$ cat config.mk
export PLATFORM = asap7
export DESIGN_NAME = mem_arbiter
export DESIGN_NICKNAME = d
export VERILOG_FILES = /design/src/rtl/mem_arbiter.sv
export SDC_FILE = /design/constraint.sdc
export NUM_CORES = 1
export LEC_CHECK = 0
export BUFFER_PORTS_ARGS = -buffer_cell BUFx2_ASAP7_75t_R
export CORE_ASPECT_RATIO = 1.5
export CORE_MARGIN = 2.5
export CORE_UTILIZATION = 40
export CORNER = BC
export DETAILED_ROUTE_END_ITERATION = 6
export HOLD_SLACK_MARGIN = 8.0
export PLACE_DENSITY = 0.65
export SYNTH_ARGS = -nofsm -noshare
export SYNTH_HDL_FRONTEND = slang
export SYNTH_SLANG_ARGS = --single-unit
$ cat constraint.sdc
# times in ps, capacitances in fF
create_clock -name clock -period 290 [get_ports clock]
set_clock_uncertainty 5 [all_clocks]
set_input_delay 87 -clock clock [delete_from_list [all_inputs] [get_ports clock]]
set_output_delay 87 -clock clock [all_outputs]
set_load 2 [all_outputs]
$ cat src/rtl/mem_arbiter.sv
// Round-robin line-fill arbiter: instruction and data cache controllers share one memory port.
// Optional watchdog enabled by defining MEM_ARB_TIMEOUT_EN.
module mem_arbiter #(
  parameter int ADDR_W  = 32,
  parameter int LINE_W  = 128,
  parameter int OFFS_W  = 4,
  parameter int TIMEOUT = 255
) (
  input  logic              clock,
  input  logic              reset,
  input  logic              i_req,
  input  logic [ADDR_W-1:0] i_addr,
  output logic              i_ready,
  output logic [LINE_W-1:0] i_rdata,
  input  logic              d_req,
  input  logic              d_we,
  input  logic [ADDR_W-1:0] d_addr,
  input  logic [LINE_W-1:0] d_wdata,
  output logic              d_ready,
  output logic [LINE_W-1:0] d_rdata,
  output logic              mem_req,
  output logic              mem_we,
  output logic [ADDR_W-1:0] mem_addr,
  output logic [LINE_W-1:0] mem_wdata,
  input  logic              mem_ack,
  input  logic [LINE_W-1:0] mem_rdata,
  output logic              err,
  output logic [2:0]        fsm_state,
  output logic              last_grant
);

  // Handshake: x_req is a level held until the requester sees x_ready (a one-cycle
  // pulse); mem_req is held with stable mem_* until a one-cycle mem_ack.
  typedef enum logic [2:0] {
    IDLE   = 3'd0,
    MEM_I  = 3'd1,
    MEM_D  = 3'd2,
    RESP_I = 3'd3,
    RESP_D = 3'd4
  } state_t;

  localparam logic [ADDR_W-1:0] ALIGN_MASK = {{(ADDR_W-OFFS_W){1'b1}}, {OFFS_W{1'b0}}};

  state_t state;
  logic   d_we_q;
  logic   grant_d;
  logic   grant_i;
  logic   in_mem;
  logic   timeout_hit;

  assign fsm_state = state;
  assign in_mem    = (state == MEM_I) || (state == MEM_D);

  // last_grant: 0 = instruction, 1 = data; on contention the other port wins.
  assign grant_d = d_req && (!i_req || !last_grant);
  assign grant_i = i_req && !grant_d;

`ifdef MEM_ARB_TIMEOUT_EN
  localparam int WD_W = (TIMEOUT < 2) ? 1 : $clog2(TIMEOUT + 1);
  logic [WD_W-1:0] wd;

  assign timeout_hit = (wd == WD_W'(TIMEOUT - 1));

  always_ff @(posedge clock or negedge reset) begin
    if (!reset) begin
      wd  <= '0;
      err <= 1'b0;
    end else begin
      if (in_mem && !mem_ack && !timeout_hit) wd <= wd + 1'b1;
      else                                    wd <= '0;
      if (in_mem && !mem_ack && timeout_hit) err <= 1'b1;
    end
  end
`else
  assign timeout_hit = 1'b0;
  assign err         = 1'b0;
`endif

  always_ff @(posedge clock or negedge reset) begin
    if (!reset) begin
      state      <= IDLE;
      last_grant <= 1'b0;
      d_we_q     <= 1'b0;
      i_ready    <= 1'b0;
      d_ready    <= 1'b0;
      i_rdata    <= '0;
      d_rdata    <= '0;
      mem_req    <= 1'b0;
      mem_we     <= 1'b0;
      mem_addr   <= '0;
      mem_wdata  <= '0;
    end else begin
      i_ready <= 1'b0;
      d_ready <= 1'b0;
      case (state)
        IDLE: begin
          if (grant_d) begin
            mem_req    <= 1'b1;
            mem_we     <= d_we;
            mem_addr   <= d_addr & ALIGN_MASK;
            mem_wdata  <= d_wdata;
            d_we_q     <= d_we;
            last_grant <= 1'b1;
            state      <= MEM_D;
          end else if (grant_i) begin
            mem_req    <= 1'b1;
            mem_we     <= 1'b0;
            mem_addr   <= i_addr & ALIGN_MASK;
            mem_wdata  <= '0;
            last_grant <= 1'b0;
            state      <= MEM_I;
          end
        end
        MEM_I: begin
          if (mem_ack) begin
            mem_req <= 1'b0;
            i_rdata <= mem_rdata;
            i_ready <= 1'b1;
            state   <= RESP_I;
          end else if (timeout_hit) begin
            mem_req <= 1'b0;
            i_rdata <= '0;
            i_ready <= 1'b1;
            state   <= RESP_I;
          end
        end
        MEM_D: begin
          // Write-backs return no line, so d_rdata keeps its previous fill.
          if (mem_ack) begin
            mem_req <= 1'b0;
            if (!d_we_q) d_rdata <= mem_rdata;
            d_ready <= 1'b1;
            state   <= RESP_D;
          end else if (timeout_hit) begin
            mem_req <= 1'b0;
            d_rdata <= '0;
            d_ready <= 1'b1;
            state   <= RESP_D;
          end
        end
        RESP_I:  state <= IDLE;
        RESP_D:  state <= IDLE;
        default: state <= IDLE;
      endcase
    end
  end

endmodule

# Word level (Yosys, flattened, before mapping)
# Index checks and enable logic that the tools add are counted.
# totals
ff_bits	425
latch_bits	0
ram_bits	0
mem_bits_ro	0
in_bits	326
mem_count	0
# op_classes
addsub	0
n_mul	0
div	0
order_cmp	0
eq_ne	6
shift	0
mux	22
bitwise_logic	1
n_reduce_logical	16
# op_table
op	n
two-way mux 128 bit	5
two-way mux 32 bit	2
two-way mux 3 bit	4
two-way mux 1 bit	9
case mux 3 bit (3 select lines)	1
AND reduction 3 bit	3
AND reduction 2 bit	3
inequality test 2 bit (second input constant)	2
nonzero test 2 bit	2
== test 3 x 1 -> 1 bit (second input constant)	1
== test 3 x 2 -> 1 bit (second input constant)	1
zero test 1 bit	3
zero test 3 bit	1
inequality test 3 bit (second input constant)	1
logical AND 1 bit	2
inequality test 2 x 1 -> 1 bit (second input constant)	1
case mux 1 bit (2 select lines)	1
OR reduction 2 bit	1
logical OR 1 bit	1
NOT 1 bit	1

# Depth between registers and ports, before layout
# Gate-level depths: netlist of the first run.
# depth
word_depth	8
ltp_mapped	8

# Worst setup path after synthesis of the first run
# No wires, ideal clock.
# synth_path
path_type	in2reg
startpoint	in mem_ack
endpoint	reg d_rdata[5]
t_arrival_ps	194.5
required_time_ps	270.3
slack_ps	75.8
cell_stages	7
cell_sequence	NAND2x2 > OR4x1 > BUFx6f > BUFx12f > BUFx12f > NAND2x1 > OA21x2
# synth_via
elab_chain_cells	1
# synth_rtl
item	line	rtl
from (decl)	25	input logic mem_ack,
AND reduction 3 bit (no line)	-	
to (signal assigned)	131	if (!d_we_q) d_rdata <= mem_rdata;
to (decl)	20	output logic [LINE_W-1:0] d_rdata,
# No other way between the ends.
# A chain may end at the register's enable or synchronous reset.

# Final worst setup path of the first run
# layout_path
startpoint	reg state[2], in the netlist fsm_state[2]
endpoint	out fsm_state[2]
# layout_lines
item	line	rtl
from (decl)	44	state_t state;
from (signal assigned)	81	state <= IDLE;
from (signal assigned)	104	state <= MEM_D;
from (signal assigned)	111	state <= MEM_I;
to (decl)	28	output logic [2:0] fsm_state,
# No word-level cell between the ends.

==> out/results.txt, run 1 <==
outcome -> complete, no violations
WL M2 -> 2750 um
core footprint -> 651 sq um
Slew HR -> 29.4%
Crit Path Category -> flip-flop to output pin
Tot Pwr -> 10.9 mW
DPL Wire Length -> 7040 um
crit path max-delay cell type -> DFFASRHQNx1
Clk Latency, worst-skew pair -> 71 ps
htree depth -> 1
number of setup buffers added after CTS -> 0
Synth Flop Type -> DFFASRHQNx1
area share of the largest cell type after synthesis -> 60.3%
clock slew at reported path FFs -> 17 ps
max-cap violation count -> 0
post-synthesis register bit count -> 421
Cell Count, Final, Fillers Out -> 3,076
CP peak stage delay -> 63 ps
drt drc -> 0
Arr. time, crit path -> 174 ps
Worst-Margin Slew -> 226 ps
vias in the first global route -> 18,775
diode count -> 0
largest net degree at the start of global routing -> 98
worst vdd ir -> 13,900 uV
violation count after the first detailed-route iteration -> 641
Hold Crit Class -> input pin to flip-flop
CTS Buf Count -> 22
fmax -> 3760 MHz
Placer Congestion -> 0.602
antenna-violating nets left -> 0
Yosys warning count -> 1
pwr dens -> 31,500 nW/um^2
Top delay family on crit path -> flip-flops
post-synth cell types -> 27
share of post-route cells with drive strength above 1 -> 44.0%
Startpoint Class -> flip-flop
Die Wd -> 26.0 um
Vias -> 20,556
most frequent cells after synthesis -> INVx1 (422), DFFASRHQNx1 (421), OA21x2 (158), AND2x2 (156)
M4 Routed Length -> 2080 um
CTS tree -> done
Gate Count Post-Synth -> 1,715
CTS Hold Bufs -> 0
# IOs -> 751
final worst slack -> 24.3 ps
first-pass GRT wire length -> 12,400 um
Pre-antenna DRT Iters -> 4
DR vias/cell -> 6.68
Total Routing Usage GR -> 10.6%
most numerous cell in the Yosys netlist -> INVx1
IO Port Bufs -> 737
initial core utilization -> 40.7%
worst path cell trace -> INVx1 -> BUFx2
Final Hold Viols -> 0
Routed WL -> 8760 um
Critical Path Fanout Max -> 8
Slew Limit Fails -> 0
setup TNS -> 0 ps
post-synth top area cell -> DFFASRHQNx1
top cells by area, synth -> DFFASRHQNx1 (60%), INVx1 (7.0%), OA21x2 (6.1%)
M3 routed WL -> 3370 um
ys async rst share -> 100%
# nets final -> 3,160
DP Worst Slack -> 25.2 ps
Pleak -> 159 nW
post-synthesis sequential area ratio -> 60.3%
Final period util -> 91.6%
CP Capture Type -> output pin
worst path required time -> 198 ps
die area -> 949 sq um
RSZ-0062 raised after global routing -> false
Cell Area, Synth -> 265 sq um
gr ovfl total -> 0
Max Buffers Root-to-Sink -> 3
fin crit period -> 266 ps
area grow syn2layout -> 31.2%
DR WL/cell -> 2.85 um
buffer and inverter count on the worst path -> 2
Clock Tree Root -> BUFx8
clock sinks -> 421
dpl cells -> 3,039
Post-CTS Resized -> 0
Die Height -> 36.5 um
final setup fails -> 0
Syn Area/Cell -> 0.154 sq um
row count -> 115
-- power breakdown --
part	internal [mW]	switching [mW]	leakage [nW]
Clock	0.827	0.758	8.66
Combinational	2.49	2.72	102
Sequential	3.68	0.465	48.8
-- state kept, by name (all words and copies together) (netlist names) --
name        count
d_rdata       128
d_ready         1
d_we_q          1
fsm_state       3
i_rdata       128
i_ready         1
last_grant      1
mem_addr       28
mem_req         1
mem_wdata     128
mem_we          1
-- layer usage --
| metal | GRT usage [%] | vias up | share of wire [%] |
|---|---|---|---|
| M1 | - | 7201 | - |
| M2 | 21.8 | 11065 | 31 |
| M3 | 17.0 | 1956 | 38 |
| M4 | 10.5 | 330 | 24 |
| M5 | 4.04 | 4 | 6.4 |
| M6 | 0 | 0 | 0.080 |
| M7 | 0 | - | 0 |
-- kinds of logic after synthesis --
kind of cell,count (synthesis),share of synthesized area [%]
other,2,0.0330
DFF,421,60.3
buffers and inverters,544,11.4
and+or+nand+nor,299,9.93
AOI/OAI and AO/OA,449,18.4
-- stage by stage --
step	hold WS, ps	instance area (sq um)	utilization [%]
3_3_place_gp	41.1	338	52.0
5_1_grt	14.0	347	53.4
2_1_floorplan	41.6	283	-
4_1_cts	8.06	347	53.4
6_report	18.7	347	53.4
3_5_place_dp	41.2	338	52.0
-- layout make-up --
cell class	count	area (sq um)
tap	230	6.71
tie	426	18.6
clock buffer	34	8.53
multi-input combinational	748	75.0
fill	3374	303
sequential	421	160
inverter	425	18.6
timing repair buffer	790	59.7
clock inverter	2	0.510
-- worst register-to-register path, stage by stage, from the launching register on --
cell	delay, ps
DFFASRHQNx1	63
AND3x2	44
BUFx6f	25
AO32x1	106
-- cells in the final DEF, fill, tap and decap left out, types with 2 or more instances in the layout --
cell	n
BUFx2	742
INVx1	422
DFFASRHQNx1	421
TIEHIx1	421
OA21x2	158
AND2x2	156
AO32x1	130
NAND2x1	129
AO21x2	100
BUFx3	30
AO21x1	29
AO221x1	28
BUFx6f	22
BUFx16f	20
BUFx8	7
TIELOx1	5
OR2x2	3
BUFx12	3
INVx2	2
NAND2x2	2
AND4x1	2
OA211x2	2
-- path summary, 6_finish.rpt --
path	startpoint	endpoint	slack (ps)	depth (start not counted)
hold / removal	d_wdata[18]	mem_wdata[18]$_DFFE_PN0P_	19	2
hold reg to reg	mem_wdata[126]$_DFFE_PN0P_	mem_wdata[126]$_DFFE_PN0P_	41	2
setup / recovery	fsm_state[2]$_DFFE_PN0P_	fsm_state[2]	24	2
min in group asynchronous	reset	d_rdata[71]$_DFFE_PN0P_	23	2
setup reg to reg	fsm_state[2]$_DFFE_PN0P_	mem_wdata[54]$_DFFE_PN0P_	32	3
max in group asynchronous	reset	mem_wdata[60]$_DFFE_PN0P_	140	3
(Power assumes the default switching activity.)
==> run 2, diff against run 1 <==
- BUFFER_PORTS_ARGS: -buffer_cell BUFx2_ASAP7_75t_R -> -buffer_cell BUFx4_ASAP7_75t_R
- GPL_TIMING_DRIVEN: unset -> 0
- PLACE_DENSITY: 0.65 -> 0.78
==> run 2 against run 1 <==
  * Sequential power barely moved
  * Non-clock buffer count rose by 70
  * Count of clock-buffer cells in the layout fell by 6
  * Flip-flop and latch count did not move
  * Hold slack improved by 2.2 ps
  * Core utilization rose by 4.2 points
  * Power rose by 8.0%
  * Critical endpoint is now fsm_state[1]
  * Combinational power rose by 18%
  * Highest routed layer unchanged
==> out/results.txt, run 2 (synthesis results as in run 1) <==
Total Routing Usage GR -> 11.6%
Hold Crit Class -> input pin to asynchronous set/reset pin
CTS tree -> done
vias in the first global route -> 19,884
RSZ-0062 raised after global routing -> false
diode count -> 0
M4 Routed Length -> 2150 um
Crit Path Category -> flip-flop to output pin
CTS Buf Count -> 21
row count -> 115
Clk Latency, worst-skew pair -> 75 ps
Die Wd -> 26.0 um
CP Capture Type -> output pin
Pre-antenna DRT Iters -> 4
fin crit period -> 266 ps
# IOs -> 751
share of post-route cells with drive strength above 1 -> 45.2%
first-pass GRT wire length -> 13,400 um
initial core utilization -> 40.7%
Max Buffers Root-to-Sink -> 3
Die Height -> 36.5 um
violation count after the first detailed-route iteration -> 446
max-cap violation count -> 0
clock slew at reported path FFs -> 18 ps
outcome -> complete, no violations
area grow syn2layout -> 41.6%
r2r setup slk -> 56 ps
Final period util -> 91.7%
M3 routed WL -> 4080 um
crit path max-delay cell type -> DFFASRHQNx1
Clock Tree Root -> BUFx8
DR WL/cell -> 3.04 um
Worst-Margin Slew -> 285 ps
buffer and inverter count on the worst path -> 2
DPL Wire Length -> 7990 um
Top delay family on crit path -> flip-flops
Startpoint Class -> flip-flop
clock sinks -> 421
leading cell types in the layout, fill and taps excluded -> BUFx4 (736), INVx1 (422), DFFASRHQNx1 (421), TIEHIx1 (421), OA21x2 (158)
die area -> 949 sq um
Final Hold Viols -> 0
pwr dens -> 31,500 nW/um^2
Arr. time, crit path -> 174 ps
final setup fails -> 0
Slew HR -> 10.8%
gr ovfl total -> 0
DR vias/cell -> 6.77
# nets final -> 3,229
Critical Path Fanout Max -> 8
Layout fillers -> 3,060
Slew Limit Fails -> 0
largest net degree at the start of global routing -> 137
antenna-violating nets left -> 0
Routed WL -> 9570 um
Core Util, Final -> 57.6%
IO Port Bufs -> 737
Vias -> 21,289
Pleak -> 192 nW
core footprint -> 651 sq um
fmax -> 3760 MHz
WHS -> 20.9 ps
setup TNS -> 0 ps
worst path required time -> 198 ps
CP peak stage delay -> 61 ps
commonest non-fill, non-tap cell in the layout -> BUFx4
Placer Congestion -> 0.606
drt drc -> 0
worst path cell trace -> INVx2 -> BUFx4
Regs by FF count -> d_rdata: 128 flops, i_rdata: 128 flops, mem_wdata: 128 flops
worst vdd ir -> 14,300 uV
DR top layer -> M6
WL M2 -> 2720 um
htree depth -> 1
## run 2: final timing paths
path | to | cells past startpoint | startpoint
worst max-delay path | fsm_state[1] | 2 | fsm_state[1]$_DFFE_PN0P_
worst min-delay path | mem_wdata[115]$_DFFE_PN0P_ | 2 | reset
worst max register to register | i_rdata[108]$_DFFE_PN0P_ | 7 | fsm_state[1]$_DFFE_PN0P_
worst min register to register | mem_wdata[56]$_DFFE_PN0P_ | 2 | mem_wdata[56]$_DFFE_PN0P_
max in group asynchronous | d_rdata[7]$_DFFE_PN0P_ | 4 | reset
min in group clock | d_rdata[75]$_DFFE_PN0P_ | 2 | mem_rdata[75]
## run 2: layer usage
metal,global-route usage [%],up-vias
M7,0,-
M6,0,0
M5,4.42,10
M4,10.5,335
M3,21.1,2109
M2,22.0,11494
M1,-,7341
## run 2: layout make-up
class / instances / area (sq um) / share of cell area, %
multi-input cells: 748 / 74.9 / 20.0
clock inverters: 8 / 1.02 / 0.272
tie cells: 426 / 18.6 / 4.97
flip-flops and latches: 421 / 160 / 42.6
inverters: 425 / 18.6 / 4.97
plain buffers: 119 / 11.5 / 3.08
repair buffers: 741 / 76.5 / 20.4
well taps: 230 / 6.71 / 1.79
clock buffers: 28 / 7.38 / 1.97
## run 2: stage by stage
stage | power [mW] | setup slack (ps) | instance area (sq um) | cells
2_1_floorplan | 7.61 | 75.8 | 283 | 2139
3_3_place_gp | 10.3 | -119 | 365 | 3106
3_5_place_dp | 10.4 | 18.2 | 366 | 3109
4_1_cts | 11.9 | 21.2 | 375 | 3146
5_1_grt | 12.2 | 14.9 | 375 | 3146
6_report | 11.8 | 24.1 | 375 | 3146
## run 2: where the power goes
part           switching, mW  leakage [nW]  internal (mW)
Clock                  0.776          7.94          0.734
Combinational           2.84           135           3.32
Sequential             0.468          48.8           3.68
## run 2: repair_timing
action | CTS | global route
resized for setup | 0 | 0
hold buffers | 1 | 0
endpoints found under the hold margin | 16 | 0
setup buffers | 0 | 0
## run 2: worst reg2reg max path, delay by kind of cell (launching register included)
kind	cells	stage delay [ps]
buffers and inverters	4	87
flip-flops	1	61
AND/OR/NAND/NOR	2	53
AO/OA/AOI/OAI	1	13
==> run 3, diff against run 2 <==
- MAX_ROUTING_LAYER: unset -> M5
==> run 3 against run 2 <==
  * Cell count did not move
  * Cell area is the same
  * Power is essentially flat
  * Count of clock-buffer cells in the layout stayed put
  * Critical endpoint unchanged
  * Largest cell class unchanged
  * Highest routed layer is now M5
==> out/results.txt, run 3 (synthesis results as in run 1) <==
Clock Tree Root -> BUFx8
Routed WL -> 9580 um
Max Buffers Root-to-Sink -> 3
Critical Path Fanout Max -> 8
fin crit period -> 265 ps
final setup fails -> 0
IO Port Bufs -> 737
Cell Count, Final, Fillers Out -> 3,146
Int Power -> 7.74 mW
share of post-route cells with drive strength above 1 -> 45.2%
WL M2 -> 2820 um
setup TNS -> 0 ps
switching share of total power -> 34.6%
fmax -> 3780 MHz
diode count -> 0
area grow syn2layout -> 41.6%
DPL Wire Length -> 7990 um
htree depth -> 1
Slew Limit Fails -> 0
WHS -> 20.4 ps
Total Routing Usage GR -> 15.1%
outcome -> complete, no violations
Die Wd -> 26.0 um
first-pass GRT wire length -> 13,400 um
Clk Latency, worst-skew pair -> 74 ps
dpl cells -> 3,109
R2R Path End -> i_rdata[108]$_DFFE_PN0P_
Slew HR -> 9.55%
vias in the first global route -> 19,839
M3 routed WL -> 4120 um
DR WL/cell -> 3.04 um
pwr dens -> 31,600 nW/um^2
Switch Pwr -> 4.10 mW
largest net degree at the start of global routing -> 137
worst r2r src -> fsm_state[1]$_DFFE_PN0P_
Worst-Margin Slew -> 289 ps
Seq. cell area -> 160 sq um
RSZ-0062 raised after global routing -> false
# nets final -> 3,229
DR vias/cell -> 6.73
worst path required time -> 198 ps
Arr. time, crit path -> 173 ps
Final Hold Viols -> 0
Crit Path Category -> flip-flop to output pin
Core Util, Final -> 57.6%
Comb pwr share -> 52.1%
clock sinks -> 421
row count -> 115
Final period util -> 91.3%
violation count after the first detailed-route iteration -> 418
leading cell types in the layout, fill and taps excluded -> BUFx4 (736), INVx1 (422), DFFASRHQNx1 (421), TIEHIx1 (421), OA21x2 (158)
M4 Routed Length -> 2050 um
Tot Pwr -> 11.8 mW
Post-CTS Resized -> 0
gr ovfl total -> 0
Crit. Startpoint -> fsm_state[1]$_DFFE_PN0P_
die area -> 949 sq um
core footprint -> 651 sq um
drt drc -> 0
antenna-violating nets left -> 0
Vias -> 21,186
# IOs -> 751
initial core utilization -> 40.7%
Hold Crit Class -> input pin to asynchronous set/reset pin
CP Capture Type -> output pin
max-cap violation count -> 0
Regs by FF count -> d_rdata: 128 flops, i_rdata: 128 flops, mem_wdata: 128 flops
Multi-input gate area -> 74.9 sq um
Layout fillers -> 3,060
DR top layer -> M5
commonest non-fill, non-tap cell in the layout -> BUFx4
Pleak -> 192 nW
CTS tree -> done
Startpoint Class -> flip-flop
Critical Path Sink -> fsm_state[1]
CTS Buf Count -> 21
Clock power frac -> 12.8%
worst vdd ir -> 14,300 uV
Placer Congestion -> 0.657
sequential power share -> 35.1%
clock slew at reported path FFs -> 18 ps
FF-to-FF path depth -> 7
r2r setup slk -> 56 ps
Pre-antenna DRT Iters -> 4
Die Height -> 36.5 um
run 3: cell counts in the layout (fill, tap and decap cells not counted):
Identical to the previous run, type by type.
run 3: layer usage:
metal | up-vias | track usage [%]
M7 | - | -
M6 | 0 | -
M5 | 0 | 4.14
M4 | 315 | 9.91
M3 | 2072 | 21.3
M2 | 11459 | 22.6
M1 | 7340 | -
run 3: layout make-up:
cell class / instances / area share, %
buffer: 119 / 3.08
clock buffer: 28 / 1.97
clock inverter: 8 / 0.272
inverter: 425 / 4.97
multi-input combinational: 748 / 20.0
sequential: 421 / 42.6
tap: 230 / 1.79
tie: 426 / 4.97
timing repair buffer: 741 / 20.4
run 3: power by group through the flow:
stage,Sequential (mW),Clock [mW],Combinational (mW)
after floorplan,4.14,0,3.46
after global placement,4.22,0,6.10
after detailed placement,4.21,0,6.16
after CTS,4.16,1.52,6.20
after global routing,4.20,1.58,6.42
final,4.15,1.51,6.17
run 3: critical path: stages, from the launching register on:
cell and delay, ps:
DFFASRHQNx1 61, INVx2 16, BUFx4 22
run 3: repair_timing:
item                      CTS  global route
hold buffers                1             0
hold endpoints to repair   16             0
setup buffers               0             0
run 3: worst min path at each step:
stage,startpoint,endpoint,cells after the start
after floorplan,d_rdata[100]$_DFFE_PN0P_,d_rdata[100]$_DFFE_PN0P_,2
after global placement,mem_wdata[18]$_DFFE_PN0P_,mem_wdata[18]$_DFFE_PN0P_,2
after detailed placement,mem_wdata[58]$_DFFE_PN0P_,mem_wdata[58]$_DFFE_PN0P_,2
after CTS,reset,mem_wdata[126]$_DFFE_PN0P_,2
after global routing,reset,mem_wdata[116]$_DFFE_PN0P_,2
final,reset,mem_wdata[115]$_DFFE_PN0P_,2
run 3: stage by stage:
step | area (sq um) | worst slack, ps
final | 375 | 25.1
after CTS | 375 | 21.1
after global routing | 375 | 15.5
after detailed placement | 366 | 18.2
after global placement | 365 | -119
after floorplan | 283 | 75.8
